==> src/rtl/dual_issue_dispatcher.sv <==
// Dual-processor dispatcher: holds one decoded instruction, checks it against a local
// scoreboard plus the register manager's busy table, and boots main/sub or drains a sync barrier.
module dual_issue_dispatcher #(
  parameter int REGISTER_AMOUNT = 32,
  parameter int REG_CTN_WIDTH   = $clog2(REGISTER_AMOUNT),
  parameter int STALL_CNT_WIDTH = 16
) (
  input  logic                         clk,
  input  logic                         rst_n,
  input  logic                         instr_valid,
  output logic                         instr_ready,
  input  logic [REG_CTN_WIDTH-1:0]     instr_rd,
  input  logic [REG_CTN_WIDTH-1:0]     instr_rs1,
  input  logic [REG_CTN_WIDTH-1:0]     instr_rs2,
  input  logic                         instr_sync,
  input  logic [REGISTER_AMOUNT-1:0]   processing_register_table,
  input  logic                         processor_idle_1,
  input  logic                         processor_idle_2,
  output logic                         boot_renew_register_1,
  output logic                         boot_renew_register_2,
  output logic [REG_CTN_WIDTH*3-1:0]   register_num,
  output logic [REG_CTN_WIDTH-1:0]     issue_rs1,
  output logic [REG_CTN_WIDTH-1:0]     issue_rs2,
  output logic                         sync_done,
  output logic [STALL_CNT_WIDTH-1:0]   stall_cnt
);

  typedef enum logic [1:0] {TRK_FREE, TRK_LAUNCHED, TRK_RUN} trk_state_t;
  typedef logic [REG_CTN_WIDTH-1:0] reg_idx_t;

  logic                       hold_valid;
  logic                       hold_sync;
  reg_idx_t                   hold_rd;
  reg_idx_t                   hold_rs1;
  reg_idx_t                   hold_rs2;
  logic [REGISTER_AMOUNT-1:0] scoreboard;
  logic [REGISTER_AMOUNT-1:0] scoreboard_next;
  trk_state_t                 trk_state [2];
  trk_state_t                 trk_next  [2];
  reg_idx_t                   trk_rd    [2];
  reg_idx_t                   issued_rd;

  logic [1:0] idle;
  logic [1:0] issue_to;
  logic [1:0] retire;
  logic       hazard;
  logic       any_free;
  logic       issue;
  logic       sync_fire;
  logic       stall;
  logic       handshake;

  // Register 0 is hard-wired and therefore never a dependency.
  function automatic logic busy(input reg_idx_t r,
                                input logic [REGISTER_AMOUNT-1:0] sb,
                                input logic [REGISTER_AMOUNT-1:0] tbl);
    return (r != '0) && (sb[r] || tbl[r]);
  endfunction

  assign idle        = {processor_idle_2, processor_idle_1};
  assign instr_ready = ~hold_valid;
  assign handshake   = instr_valid & ~hold_valid;

  assign hazard    = ~hold_sync & (busy(hold_rs1, scoreboard, processing_register_table) |
                                   busy(hold_rs2, scoreboard, processing_register_table) |
                                   busy(hold_rd,  scoreboard, processing_register_table));
  assign any_free  = (trk_state[0] == TRK_FREE) | (trk_state[1] == TRK_FREE);
  assign issue     = hold_valid & ~hold_sync & ~hazard & any_free;
  // Main wins whenever it is free; sub only takes work main cannot.
  assign issue_to  = {issue & (trk_state[0] != TRK_FREE), issue & (trk_state[0] == TRK_FREE)};
  assign sync_fire = hold_valid & hold_sync & (trk_state[0] == TRK_FREE) &
                     (trk_state[1] == TRK_FREE) & ~|scoreboard;
  assign stall     = hold_valid & ~issue & ~sync_fire;

  assign register_num = {{(2*REG_CTN_WIDTH){1'b0}}, issued_rd};

  // NOTE: every variable driven here gets a default before any branch, so no latch is inferred.
  always_comb begin
    retire = '0;
    for (int n = 0; n < 2; n++) begin
      trk_next[n] = trk_state[n];
      case (trk_state[n])
        TRK_FREE:     if (issue_to[n]) trk_next[n] = TRK_LAUNCHED;
        TRK_LAUNCHED: if (!idle[n])    trk_next[n] = TRK_RUN;
        TRK_RUN: if (idle[n]) begin
          trk_next[n] = TRK_FREE;
          retire[n]   = 1'b1;
        end
        default:      trk_next[n] = TRK_FREE;
      endcase
    end
  end

  // Clears come before the set; an issuing rd can never match a retiring rd
  // because that rd would still be busy and block the issue.
  always_comb begin
    scoreboard_next = scoreboard;
    for (int n = 0; n < 2; n++)
      if (retire[n]) scoreboard_next[trk_rd[n]] = 1'b0;
    if (issue && hold_rd != '0) scoreboard_next[hold_rd] = 1'b1;
  end

  // NOTE: sequential state uses non-blocking assignments so every register samples pre-edge values.
  always_ff @(posedge clk or negedge rst_n) begin
    if (!rst_n) begin
      for (int n = 0; n < 2; n++) trk_state[n] <= TRK_FREE;
    end else begin
      for (int n = 0; n < 2; n++) trk_state[n] <= trk_next[n];
    end
  end

  // NOTE: the scoreboard is plain flops, not a RAM, so it is cleared by reset like all other state.
  always_ff @(posedge clk or negedge rst_n) begin
    if (!rst_n) begin
      hold_valid            <= 1'b0;
      hold_sync             <= 1'b0;
      hold_rd               <= '0;
      hold_rs1              <= '0;
      hold_rs2              <= '0;
      scoreboard            <= '0;
      for (int n = 0; n < 2; n++) trk_rd[n] <= '0;
      issued_rd             <= '0;
      issue_rs1             <= '0;
      issue_rs2             <= '0;
      boot_renew_register_1 <= 1'b0;
      boot_renew_register_2 <= 1'b0;
      sync_done             <= 1'b0;
      stall_cnt             <= '0;
    end else begin
      scoreboard            <= scoreboard_next;
      boot_renew_register_1 <= issue_to[0];
      boot_renew_register_2 <= issue_to[1];
      sync_done             <= sync_fire;
      for (int n = 0; n < 2; n++)
        if (issue_to[n]) trk_rd[n] <= hold_rd;
      if (issue) begin
        issued_rd <= hold_rd;
        issue_rs1 <= hold_rs1;
        issue_rs2 <= hold_rs2;
      end
      if (handshake) begin
        hold_valid <= 1'b1;
        hold_sync  <= instr_sync;
        hold_rd    <= instr_rd;
        hold_rs1   <= instr_rs1;
        hold_rs2   <= instr_rs2;
      end else if (issue || sync_fire) begin
        hold_valid <= 1'b0;
      end
      if (stall && stall_cnt != '1) stall_cnt <= stall_cnt + STALL_CNT_WIDTH'(1);
    end
  end

endmodule

==> config.mk <==
export PLATFORM = ihp-sg13g2
export DESIGN_NAME = dual_issue_dispatcher
export DESIGN_NICKNAME = d
export VERILOG_FILES = /design/src/rtl/dual_issue_dispatcher.sv
export SDC_FILE = /design/constraint.sdc
export NUM_CORES = 1
export LEC_CHECK = 0
export BUFFER_PORTS_ARGS = -buffer_cell sg13g2_buf_2
export CAP_MARGIN = 10
export CORE_AREA = 30 30 179 182
export CTS_CLUSTER_SIZE = 6
export DETAILED_ROUTE_END_ITERATION = 7
export DIE_AREA = 0 0 209 212
export GPL_TIMING_DRIVEN = 0
export PLACE_DENSITY = 0.68
export SLEW_MARGIN = 20
export SYNTH_ARGS = -nofsm -noshare
export SYNTH_HDL_FRONTEND = slang
export SYNTH_SLANG_ARGS = --single-unit
==> constraint.sdc <==
create_clock -name clk -period 1.85 [get_ports clk]
set_input_delay 0.37 -clock clk [delete_from_list [all_inputs] [get_ports clk]]
set_output_delay 0.37 -clock clk [all_outputs]
set_load 0.01 [all_outputs]
==> reports/qor.csv, run 1 <==
stage,metric,value,unit
placement,Final GP Congestion,0.525,
cells_and_area,share of cells above drive strength 1,0.231,
route,DR pass1 iterations,4,
run_status,status,finished with violations,
flow_run,MaxCap Viol Count,0,
critical_path,worst-path cell chain,or2_2 -> mux4_1 -> a22oi_1 -> nand4_1 -> o21ai_1 -> nand4_1 -> buf_2 -> buf_8 -> buf_8 -> buf_4 -> buf_4 -> o21ai_1 -> nor2b_1,
synthesis,synthesized instance count,572,
power_and_ir_drop,Seq pwr share,0.441,
floorplan,Starting Density,0.440,
synthesis,Main synth FF type,dfrbpq_1,
worst_hold_path,Worst Hold Class,in2reg,
timing,Slew Limit Fails,0,
global_route,number of global-route vias before repair,4902,
floorplan,Die X,209,um
floorplan,Die ar.,44300,um^2
cts,Clock Path Buffers,2,
route,Routed WL,24900,um
timing,RSZ-0062 raised after global routing,true,
timing,Final WS setup,-0.0183,ns
synthesis,xor/xnor share of the synthesized area,0.0221,
synthesis,post-synth top area cell,dfrbpq_1,
critical_path,"critical path fanouts, max",8,
global_route,GR Overflow Total,0,
critical_path,CP Launch Type,flip-flop,
power_and_ir_drop,clock network fraction of total power,0.202,
power_and_ir_drop,internal power,0.00702,W
cts,hold_buf cts,0,
power_and_ir_drop,switching share of power,0.283,
timing,minimum clock period,1.87,ns
timing,hold_ws,0.194,ns
synthesis,most frequent cell after synthesis,dfrbpq_1,
floorplan,tapcell count,0,
cells_and_area,# diodes,0,
floorplan,Die Ht,212,um
power_and_ir_drop,leakage,722,nW
route,DRT antenna net count,0,
cts,Root Driver,buf_8,
timing,ratio of final minimum period to clock period,1.01,
timing,skew final,0.0144,ns
cts,Worst-path clk slew,0.03,ns
floorplan,Core Area,22400,um^2
critical_path,crit path DAT,2.05,ns
critical_path,CP max stage delay,0.21,ns
floorplan,Ports,98,
synthesis,#FFs+latches synth,97,
cts,TritonCTS clock tree,done,
critical_path,Worst setup EP type,flip-flop,
placement,DP Area,11000,um^2
global_route,antenna violations before repair,0,
route,DR WL/cell,33.5,um
cells_and_area,fin nets,783,
power_and_ir_drop,Switch Pwr,0.00277,W
synthesis,mux cell area share after synthesis,0.121,
timing,Fmax,535,MHz
route,via count,5016,
synthesis,Simple-Gate Fraction of Synth Area,0.209,
synthesis,Post-Syn Area,9860,um^2
synthesis,"Warnings, synthesis",1,
synthesis,main combinational cell family by area after synthesis,simple AND/OR/NAND/NOR gates,
global_route,first-pass GRT wire length,36500,um
power_and_ir_drop,pwr/cell area,804,nW/um^2
synthesis,top-area cell type share of the netlist area,0.482,
cts,Num Clock Sinks,97,
cells_and_area,area delta synth->final,23.6,%
timing,Worst-Margin Slew,0.611,ns
route,1st-iter DRT viols,419,
global_route,largest net degree at the start of global routing,17,
synthesis,syn_area_per_cell,17.2,um^2
synthesis,Cell variety after synth,33,
timing,"Setup violations, final",1,
placement,Port-buffer cells,87,
route,Via density,6.75,
timing,max-fanout violation count,1,
cells_and_area,cell area after layout,12200,um^2
power_and_ir_drop,Max VDD drop,8.25,mV
timing,final hold vios,0,
cts,total CTS buffers,17,
synthesis,Compound-Gate Fraction of Synth Area,0.102,
floorplan,FP Rows,40,
power_and_ir_drop,combinational share of power,0.357,
critical_path,crit path kind,reg2reg,
critical_path,CP required,2.03,ns
synthesis,Post-synth top cells,"97 x dfrbpq_1, 62 x nand2_1, 50 x o21ai_1",
run_status,failing checks,"max-fanout violations, negative setup slack",
cts,H-tree levels,4,
critical_path,"Slowest-stage cell, CP",mux4_1,
route,DRC,0,
cts,Worst-Skew Late Latency,0.30,ns
timing,Rel. slew slack,0.756,
synthesis,Synth area leaders,"dfrbpq_1 48%, mux4_1 6.2%, mux2_1 5.9%, o21ai_1 4.6%, nand2_1 4.6%",
placement,DP Wirelength,20100,um
synthesis,"Seq/Total Area, Yosys",0.482,
global_route,Global Route Usage Sum,0.0733,
==> cell families after synthesis <==
group           Yosys count
simple gates            235
compound gates          101
flops                    97
buf+inv                  75
mux                      48
xor+xnor                 15
other cells               1
==> cell usage in the layout, fill, tap and decap left out, types with 3 or more instances in the layout <==
cell type / instances
nor4_2: 5
or2_1: 18
buf_2: 99
mux4_1: 16
nand3_1: 13
buf_8: 11
xnor2_1: 15
nor2b_1: 11
nor2_2: 5
nand3b_1: 8
a21oi_1: 7
buf_16: 16
a221oi_1: 3
dfrbpq_1: 94
and2_1: 6
nand2_1: 61
mux2_1: 32
a22oi_1: 40
nand4_1: 12
or3_1: 4
and4_1: 3
tielo: 10
nor2_1: 37
o21ai_1: 50
nor2b_2: 4
inv_1: 38
dfrbpq_2: 3
buf_1: 51
nor4_1: 10
buf_4: 17
nand2b_1: 5
nor3_1: 25
==> layout make-up <==
cell class,count,area [um^2]
fillers,1223,10200
flip-flops and latches,97,4760
multi-input cells,399,4590
repair buffers,133,1280
clock buffers,17,749
plain buffers,44,474
inverters,28,180
clock inverters,15,81.6
tie cells,10,72.6
==> stage by stage <==
stage                     TNS, ns  instances  setup WS, ns  total power (W)  utilization
after CTS                       0        738       0.00828          0.00970        0.535
after global routing        -2.35        743        -0.111           0.0103        0.543
final                     -0.0183        743       -0.0183          0.00979        0.543
after global placement     -13.34        668        -0.235          0.00729        0.478
after detailed placement   -28.33        702        -0.542          0.00748        0.489
after floorplan                 0        581         0.205          0.00643            -
==> timing repair <==
item,in CTS,in global routing
pin swaps,11,7
gates resized for setup,41,28
hold endpoints to repair,0,0
endpoints found under the setup margin,77,71
setup buffers,6,6
==> critical path: cells and delay by family, from the launching register on <==
| kind | cells | cell delay (ns) |
|---|---|---|
| DFF | 1 | 0.19 |
| and+or+nand+nor | 4 | 0.55 |
| buffers and inverters | 5 | 0.47 |
| muxes | 1 | 0.21 |
| AOI/OAI and AO/OA | 3 | 0.33 |
==> routing by layer <==
metal   GRT usage  wire [um]  up-vias
Metal1          -          -     2426
Metal2      0.195      13000     2337
Metal3      0.107      10200      251
Metal5          0          6        -
Metal4    0.00198       1750        2
==> final timing paths <==
check	from	to	slack [ns]	cells after the start
max reg2reg	scoreboard[2]$_DFF_PN0_	trk_state[2]$_DFFE_PN0P_	-0.02	13
min in group asynchronous	rst_n	trk_rd[4]$_DFFE_PN0P_	0.43	2
min	processor_idle_2	trk_state[1]$_DFFE_PN0P_	0.19	2
min reg2reg	issue_rs2[4]$_DFFE_PN0P_	issue_rs2[4]$_DFFE_PN0P_	0.29	2
max	scoreboard[2]$_DFF_PN0_	trk_state[2]$_DFFE_PN0P_	-0.02	13
max in group asynchronous	rst_n	hold_rs2[0]$_DFFE_PN0P_	0.62	5
==> flip-flops by register name (all words and copies together), names as in the netlist <==
signal / count
boot_renew_register_1: 1
boot_renew_register_2: 1
hold_rd: 5
hold_rs1: 5
hold_rs2: 5
hold_sync: 1
hold_valid: 1
issue_rs1: 5
issue_rs2: 5
issued_rd: 5
scoreboard: 32
stall_cnt: 16
sync_done: 1
trk_rd: 10
trk_state: 4
==> power by group through the flow <==
| stage | clock [W] | sequential, W | combinational (W) |
|---|---|---|---|
| 3_5_place_dp | 0 | 0.00432 | 0.00317 |
| 4_1_cts | 0.00201 | 0.00430 | 0.00338 |
| 3_3_place_gp | 0 | 0.00429 | 0.00300 |
| 2_1_floorplan | 0 | 0.00425 | 0.00218 |
| 6_report | 0.00198 | 0.00431 | 0.00350 |
| 5_1_grt | 0.00210 | 0.00439 | 0.00378 |
(Power assumes the default switching activity.)
==> inputs of run 2 (changes only) <==
--- a/config.mk
+++ b/config.mk
@@ -7,10 +7,10 @@
 export LEC_CHECK = 0
 export BUFFER_PORTS_ARGS = -buffer_cell sg13g2_buf_2
 export CAP_MARGIN = 10
-export CORE_AREA = 30 30 179 182
+export CORE_AREA = 30 30 208 158
 export CTS_CLUSTER_SIZE = 6
 export DETAILED_ROUTE_END_ITERATION = 7
-export DIE_AREA = 0 0 209 212
+export DIE_AREA = 0 0 238 188
 export GPL_TIMING_DRIVEN = 0
 export PLACE_DENSITY = 0.68
 export SLEW_MARGIN = 20
==> run 2 against run 1 <==
  * The flow still finishes with violations (max-fanout violations, negative setup slack)
  * Non-clock buffer count rose by 4
  * Critical path depth rose by 2
  * Sequential cell count did not move
  * Cell area rose by 2.0%
  * Clock skew fell by 0.0098 ns
  * Core utilization rose by 1.8 points
  * Sequential power barely moved
  * Global-route usage rose by 0.27 points
  * Clock-buffer cell count did not move
  * Worst setup slack got worse by 0.0048 ns
  * Clock power barely moved
  * Critical path type unchanged
  * Highest routed layer unchanged
==> reports/qor.csv, run 2 (synthesis results as in run 1) <==
stage,metric,value,unit
run_status,status,finished with violations,
run_status,failing checks,"max-fanout violations, negative setup slack",
cts,Num Clock Sinks,97,
route,DR WL/cell,35.2,um
cts,Root Driver,buf_8,
route,via count,4909,
cells_and_area,# diodes,0,
timing,minimum clock period,1.87,ns
floorplan,tapcell count,0,
cells_and_area,fin nets,787,
power_and_ir_drop,final total power,0.0102,W
cells_and_area,Top Registers,"scoreboard (32), stall_cnt (16), trk_rd (10)",
floorplan,Die Ht,188,um
global_route,number of global-route vias before repair,5033,
flow_run,MaxCap Viol Count,0,
global_route,Global Route Usage Sum,0.0760,
critical_path,CP required,2.02,ns
cts,total CTS buffers,17,
critical_path,"critical path fanouts, max",8,
timing,max-fanout violation count,1,
cells_and_area,cell area after layout,12400,um^2
cts,TritonCTS clock tree,done,
route,routed wl Metal3,13000,um
global_route,GR Overflow Total,0,
timing,final hold vios,0,
timing,RSZ-0062 raised after global routing,true,
cts,Worst-path clk slew,0.03,ns
route,Metal4 WL post-DR,1040,um
placement,Port-buffer cells,87,
cts,H-tree levels,4,
floorplan,Die X,238,um
timing,Rel. slew slack,0.709,
timing,Slew Limit Fails,0,
cts,Worst-Skew Late Latency,0.30,ns
cells_and_area,most frequent cells in the layout,"100 x buf_2, 94 x dfrbpq_1, 60 x nand2_1",
global_route,antenna violations before repair,0,
floorplan,FP Rows,33,
power_and_ir_drop,Max VDD drop,9.73,mV
cells_and_area,"commonest non-fill, non-tap cell in the layout",buf_2,
worst_hold_path,Worst Hold Class,in2reg,
critical_path,crit path kind,reg2reg,
placement,DP Area,11000,um^2
cells_and_area,share of cells above drive strength 1,0.229,
global_route,first-pass GRT wire length,38300,um
route,DR pass1 iterations,5,
placement,Final GP Congestion,0.560,
floorplan,Ports,98,
cells_and_area,Biggest register,scoreboard,
placement,DP Wirelength,20900,um
power_and_ir_drop,leakage,703,nW
cells_and_area,# fillers,1161,
timing,ratio of final minimum period to clock period,1.01,
route,DRC,0,
route,DRT antenna net count,0,
timing,Fmax,534,MHz
route,wl on Metal2,12200,um
timing,Worst-Margin Slew,0.731,ns
route,Routed WL,26300,um
timing,Final WS setup,-0.0231,ns
floorplan,Die ar.,44700,um^2
power_and_ir_drop,pwr/cell area,817,nW/um^2
timing,"Setup violations, final",9,
cts,Clock Path Buffers,2,
critical_path,CP Launch Type,flip-flop,
critical_path,crit path DAT,2.04,ns
floorplan,Core Area,22200,um^2
timing,skew final,0.00457,ns
route,Via density,6.57,
cells_and_area,max reg flops,32,
cells_and_area,area delta synth->final,26.0,%
global_route,largest net degree at the start of global routing,17,
critical_path,Worst setup EP type,flip-flop,
route,1st-iter DRT viols,355,
floorplan,Starting Density,0.445,
==> run 2: cell count changes in the layout (fill, tap and decap cells not counted), moves of 2 or more <==
cell,change
buf_16,+6
buf_4,-5
buf_8,+3
inv_4,-2
nor2_1,+2
nor2_2,-2
nor4_1,+2
nor4_2,-2
==> run 2: stage by stage <==
step	util	std cells	setup TNS [ns]	hold WS (ns)	setup slack, ns
final	0.561	747	-0.111	0.205	-0.0231
after global routing	0.561	747	-2.10	0.181	-0.0996
after CTS	0.547	739	-0.00156	0.184	-0.00156
after detailed placement	0.495	702	-26.85	0.280	-0.498
after global placement	0.484	668	-15.62	0.277	-0.267
after floorplan	-	581	0	0.263	0.205
==> run 2: worst paths after layout <==
kind                                               start                        end  slack (ns)  cells after the start
worst max-delay path              hold_rd[1]$_DFFE_PN0P_  stall_cnt[14]$_DFFE_PN0P_       -0.02                     15
worst min-delay path                    processor_idle_2   trk_state[1]$_DFFE_PN0P_        0.21                      2
worst max register to register    hold_rd[1]$_DFFE_PN0P_  stall_cnt[14]$_DFFE_PN0P_       -0.02                     15
worst min register to register  issue_rs2[0]$_DFFE_PN0P_   issue_rs2[0]$_DFFE_PN0P_        0.28                      2
max in group asynchronous                          rst_n      trk_rd[4]$_DFFE_PN0P_        0.88                      4
min in group asynchronous                          rst_n   issue_rs2[1]$_DFFE_PN0P_        0.46                      2
==> run 2: metal layers <==
metal / up-vias / share of wire / track usage
Metal5: - / 0.0021 / 0
Metal4: 4 / 0.040 / 0.00134
Metal3: 180 / 0.50 / 0.136
Metal2: 2283 / 0.46 / 0.169
Metal1: 2442 / - / -
==> run 2: worst max-delay path: stages, from the launching register on <==
cell      delay (ns)
dfrbpq_1        0.19
buf_8           0.08
buf_8           0.08
mux4_1          0.24
a22oi_1         0.11
nand4_1         0.13
o21ai_1         0.12
nand4_1         0.13
buf_2           0.13
buf_8           0.08
buf_16          0.07
buf_2           0.08
buf_8           0.08
buf_16          0.07
nand4_1         0.05
nor2b_1         0.10
==> run 2: final cells by class <==
type,instances,area [um^2],share of cell area
multi-input combinational,399,4560,0.367
timing repair buffer,135,1420,0.114
sequential,97,4760,0.383
tie,10,72.6,0.00584
clock inverter,15,81.6,0.00657
clock buffer,17,749,0.0603
buffer,46,604,0.0486
inverter,28,181,0.0146
==> run 2: power by group <==
group          internal [W]  switching [W]
sequential          0.00394       0.000384
combinational       0.00199        0.00185
clock               0.00132       0.000673
==> run 2: timing repair <==
| item | 4_1_cts | 5_1_grt |
|---|---|---|
| setup buffers | 8 | 10 |
| pin swaps | 9 | 13 |
| endpoints found under the setup margin | 77 | 66 |
| hold buffers | 0 | 0 |
| gates resized for setup | 45 | 32 |
==> inputs of run 3 (changes only) <==
--- a/config.mk
+++ b/config.mk
@@ -5,12 +5,13 @@
 export SDC_FILE = /design/constraint.sdc
 export NUM_CORES = 1
 export LEC_CHECK = 0
+export ABC_AREA = 1
 export BUFFER_PORTS_ARGS = -buffer_cell sg13g2_buf_2
 export CAP_MARGIN = 10
-export CORE_AREA = 30 30 208 158
+export CORE_AREA = 30 30 215 163
 export CTS_CLUSTER_SIZE = 6
 export DETAILED_ROUTE_END_ITERATION = 7
-export DIE_AREA = 0 0 238 188
+export DIE_AREA = 0 0 245 193
 export GPL_TIMING_DRIVEN = 0
 export PLACE_DENSITY = 0.68
 export SLEW_MARGIN = 20
==> run 3 against run 2 <==
  * Clock-buffer cell count did not move
  * Total power rose by 2.5%
  * The flow finishes with violations (max-fanout violations)
  * Highest routed layer unchanged
  * Largest power group unchanged
  * Core utilization hardly changed
==> reports/qor.csv, run 3 <==
stage,metric,value,unit
cells_and_area,utilization after layout,0.561,
power_and_ir_drop,pwr/cell area,762,nW/um^2
cts,Num Clock Sinks,97,
cells_and_area,# diodes,0,
route,Via density,6.04,
timing,"Setup violations, final",0,
run_status,status,finished with violations,
cells_and_area,max reg flops,32,
route,Metal4 WL post-DR,1340,um
timing,final setup TNS,0,ns
critical_path,crit path DAT,1.95,ns
critical_path,Worst setup EP type,flip-flop,
timing,max-fanout violation count,1,
global_route,number of global-route vias before repair,6286,
synthesis,most frequent cell after synthesis,nand2_1,
critical_path,CP Launch Type,flip-flop,
flow_run,MaxCap Viol Count,0,
cells_and_area,"commonest non-fill, non-tap cell in the layout",nand2_1,
floorplan,Die X,245,um
synthesis,top-area cell type share of the netlist area,0.448,
synthesis,mux cell area share after synthesis,0.00171,
placement,Port-buffer cells,87,
critical_path,reg-to-reg endpoint,scoreboard[27]$_DFF_PN0_,
cells_and_area,most frequent cells in the layout,"186 x nand2_1, 119 x nor2_1, 105 x buf_1",
synthesis,#FFs+latches synth,97,
timing,Fmax,559,MHz
route,DRT antenna net count,0,
route,routed wl Metal3,16700,um
cts,Worst-path clk slew,0.03,ns
critical_path,CP required,2.02,ns
synthesis,Post-synth top cells,"208 x nand2_1, 137 x nor2_1, 97 x dfrbpq_1",
timing,Slew Limit Fails,0,
global_route,GR Overflow Total,0,
floorplan,Die Ht,193,um
critical_path,r2r startpoint,hold_rs2[0]$_DFFE_PN0P_,
run_status,failing checks,max-fanout violations,
critical_path,critical path endpoint,scoreboard[27]$_DFF_PN0_,
synthesis,xor/xnor share of the synthesized area,0.0123,
placement,Final GP Congestion,0.566,
timing,hold_ws,0.181,ns
synthesis,Compound-Gate Fraction of Synth Area,0.0940,
timing,final hold vios,0,
critical_path,crit path kind,reg2reg,
timing,Worst-Margin Slew,0.790,ns
synthesis,Post-Syn Area,10600,um^2
synthesis,"Seq/Total Area, Yosys",0.448,
route,wl on Metal2,13900,um
cells_and_area,area delta synth->final,28.8,%
timing,RSZ-0062 raised after global routing,true,
timing,Rel. slew slack,0.685,
cts,Root Driver,buf_8,
route,DR WL/cell,30.6,um
route,DR pass1 iterations,5,
critical_path,"critical path fanouts, max",8,
global_route,Global Route Usage Sum,0.0874,
floorplan,Die ar.,47300,um^2
route,1st-iter DRT viols,386,
synthesis,main combinational cell family by area after synthesis,simple AND/OR/NAND/NOR gates,
floorplan,tapcell count,0,
global_route,antenna violations before repair,0,
placement,DP Wirelength,24700,um
worst_hold_path,Worst Hold Class,in2reg,
synthesis,"Warnings, synthesis",1,
synthesis,Synth area leaders,"dfrbpq_1 45%, nand2_1 14%, nor2_1 9.4%, o21ai_1 5.9%, nand3_1 5.4%",
critical_path,R2R setup slack,0.06,ns
synthesis,Main synth FF type,dfrbpq_1,
floorplan,Starting Density,0.435,
power_and_ir_drop,leakage,749,nW
timing,ratio of final minimum period to clock period,0.967,
cts,Worst-Skew Late Latency,0.30,ns
critical_path,R2R depth,15,
placement,DP Area,11700,um^2
cells_and_area,Biggest register,scoreboard,
cts,hold_buf cts,0,
synthesis,post-synth top area cell,dfrbpq_1,
cts,Clock Path Buffers,2,
cts,TritonCTS clock tree,done,
global_route,first-pass GRT wire length,46300,um
route,via count,6334,
synthesis,synthesized instance count,820,
cells_and_area,share of cells above drive strength 1,0.224,
floorplan,FP Rows,35,
cells_and_area,Top Registers,"scoreboard (32), stall_cnt (16), trk_rd (10)",
floorplan,Ports,98,
cts,H-tree levels,4,
cells_and_area,# fillers,1400,
cells_and_area,cell area after layout,13700,um^2
cts,total CTS buffers,17,
route,DRC,0,
synthesis,syn_area_per_cell,12.9,um^2
synthesis,Cell variety after synth,28,
critical_path,Worst Setup SP,hold_rs2[0]$_DFFE_PN0P_,
timing,skew final,0.00532,ns
synthesis,Simple-Gate Fraction of Synth Area,0.387,
route,Routed WL,32100,um
cells_and_area,fin nets,1088,
floorplan,Core Area,24400,um^2
timing,minimum clock period,1.79,ns
global_route,largest net degree at the start of global routing,17,
power_and_ir_drop,Max VDD drop,12.0,mV
[run 3: changes by cell type in the layout (fill, tap and decap cells not counted), sizes merged, moves of 10 or more]
cell    previous run  this run
inv               43        69
nand2             62       229
nor2              42       138
a21oi              7        37
nor3              27        37
xnor2             15         4
buf              198       240
nand2b             6        19
a22oi             40         2
nand3             13        63
o21ai             50        69
mux4              16         0
mux2              32         1
or2               19         1
[run 3: kinds of logic (layout without fill, tap and decap cells)]
logic type,Yosys count,after routing
other,1,10
muxes,1,1
DFF,97,97
xor gates and xnor gates,9,9
AOI/OAI and AO/OA,109,109
and+or+nand+nor,513,513
buffers and inverters,90,309
[run 3: routing by layer]
layer	share of wire	GRT usage	up-vias
Metal1	-	-	3160
Metal3	0.52	0.165	241
Metal2	0.43	0.183	2929
Metal4	0.042	0.00140	4
Metal5	0.0030	0.000718	-
[run 3: worst min-delay path by stage]
stage / depth (start not counted) / end / start
after floorplan: 2 / scoreboard[0]$_DFF_PN0_ / scoreboard[0]$_DFF_PN0_
after global placement: 2 / scoreboard[0]$_DFF_PN0_ / scoreboard[0]$_DFF_PN0_
after detailed placement: 2 / scoreboard[0]$_DFF_PN0_ / scoreboard[0]$_DFF_PN0_
after CTS: 2 / trk_state[3]$_DFFE_PN0P_ / processor_idle_1
after global routing: 2 / trk_state[3]$_DFFE_PN0P_ / processor_idle_1
final: 2 / trk_state[3]$_DFFE_PN0P_ / processor_idle_1
[run 3: worst max-delay path, stage by stage (launching register included)]
cell	delay (ns)
dfrbpq_2	0.25
inv_2	0.07
nor2_2	0.15
buf_1	0.11
a21oi_1	0.06
nor2b_1	0.08
nor2b_1	0.06
nand2_1	0.05
nand3_1	0.09
nand3_1	0.11
nor2_2	0.15
nand2_2	0.11
buf_8	0.12
buf_16	0.08
buf_16	0.07
o21ai_1	0.10
[run 3: area by class of cell]
cell class,count,area [um^2],share of cell area
sequential,97,4770,0.349
inverter,54,350,0.0256
tie,10,72.6,0.00531
multi-input combinational,632,5470,0.400
clock buffer,17,749,0.0548
timing repair buffer,196,1850,0.135
buffer,27,330,0.0242
clock inverter,15,81.6,0.00597
[run 3: timing repair]
item / in CTS / in global routing
pin swaps: 15 / 35
setup buffers: 40 / 39
setup endpoints to repair: 78 / 67
gates resized for setup: 74 / 61
[run 3: power by group]
| part | switching, W | total (W) | internal, W |
|---|---|---|---|
| Sequential | 0.000479 | 0.00436 | 0.00388 |
| Combinational | 0.00240 | 0.00403 | 0.00164 |
| Clock | 0.000697 | 0.00202 | 0.00132 |
[run 3: metrics by stage]
| step | cells | power, W | setup slack [ns] |
|---|---|---|---|
| detailed placement | 952 | 0.00743 | -0.740 |
| floorplan | 829 | 0.00617 | 0.0440 |
| CTS | 1019 | 0.00984 | 0.00116 |
| finish | 1048 | 0.0104 | 0.0619 |
| global placement | 916 | 0.00726 | -0.401 |
| global route | 1048 | 0.0109 | -0.0394 |
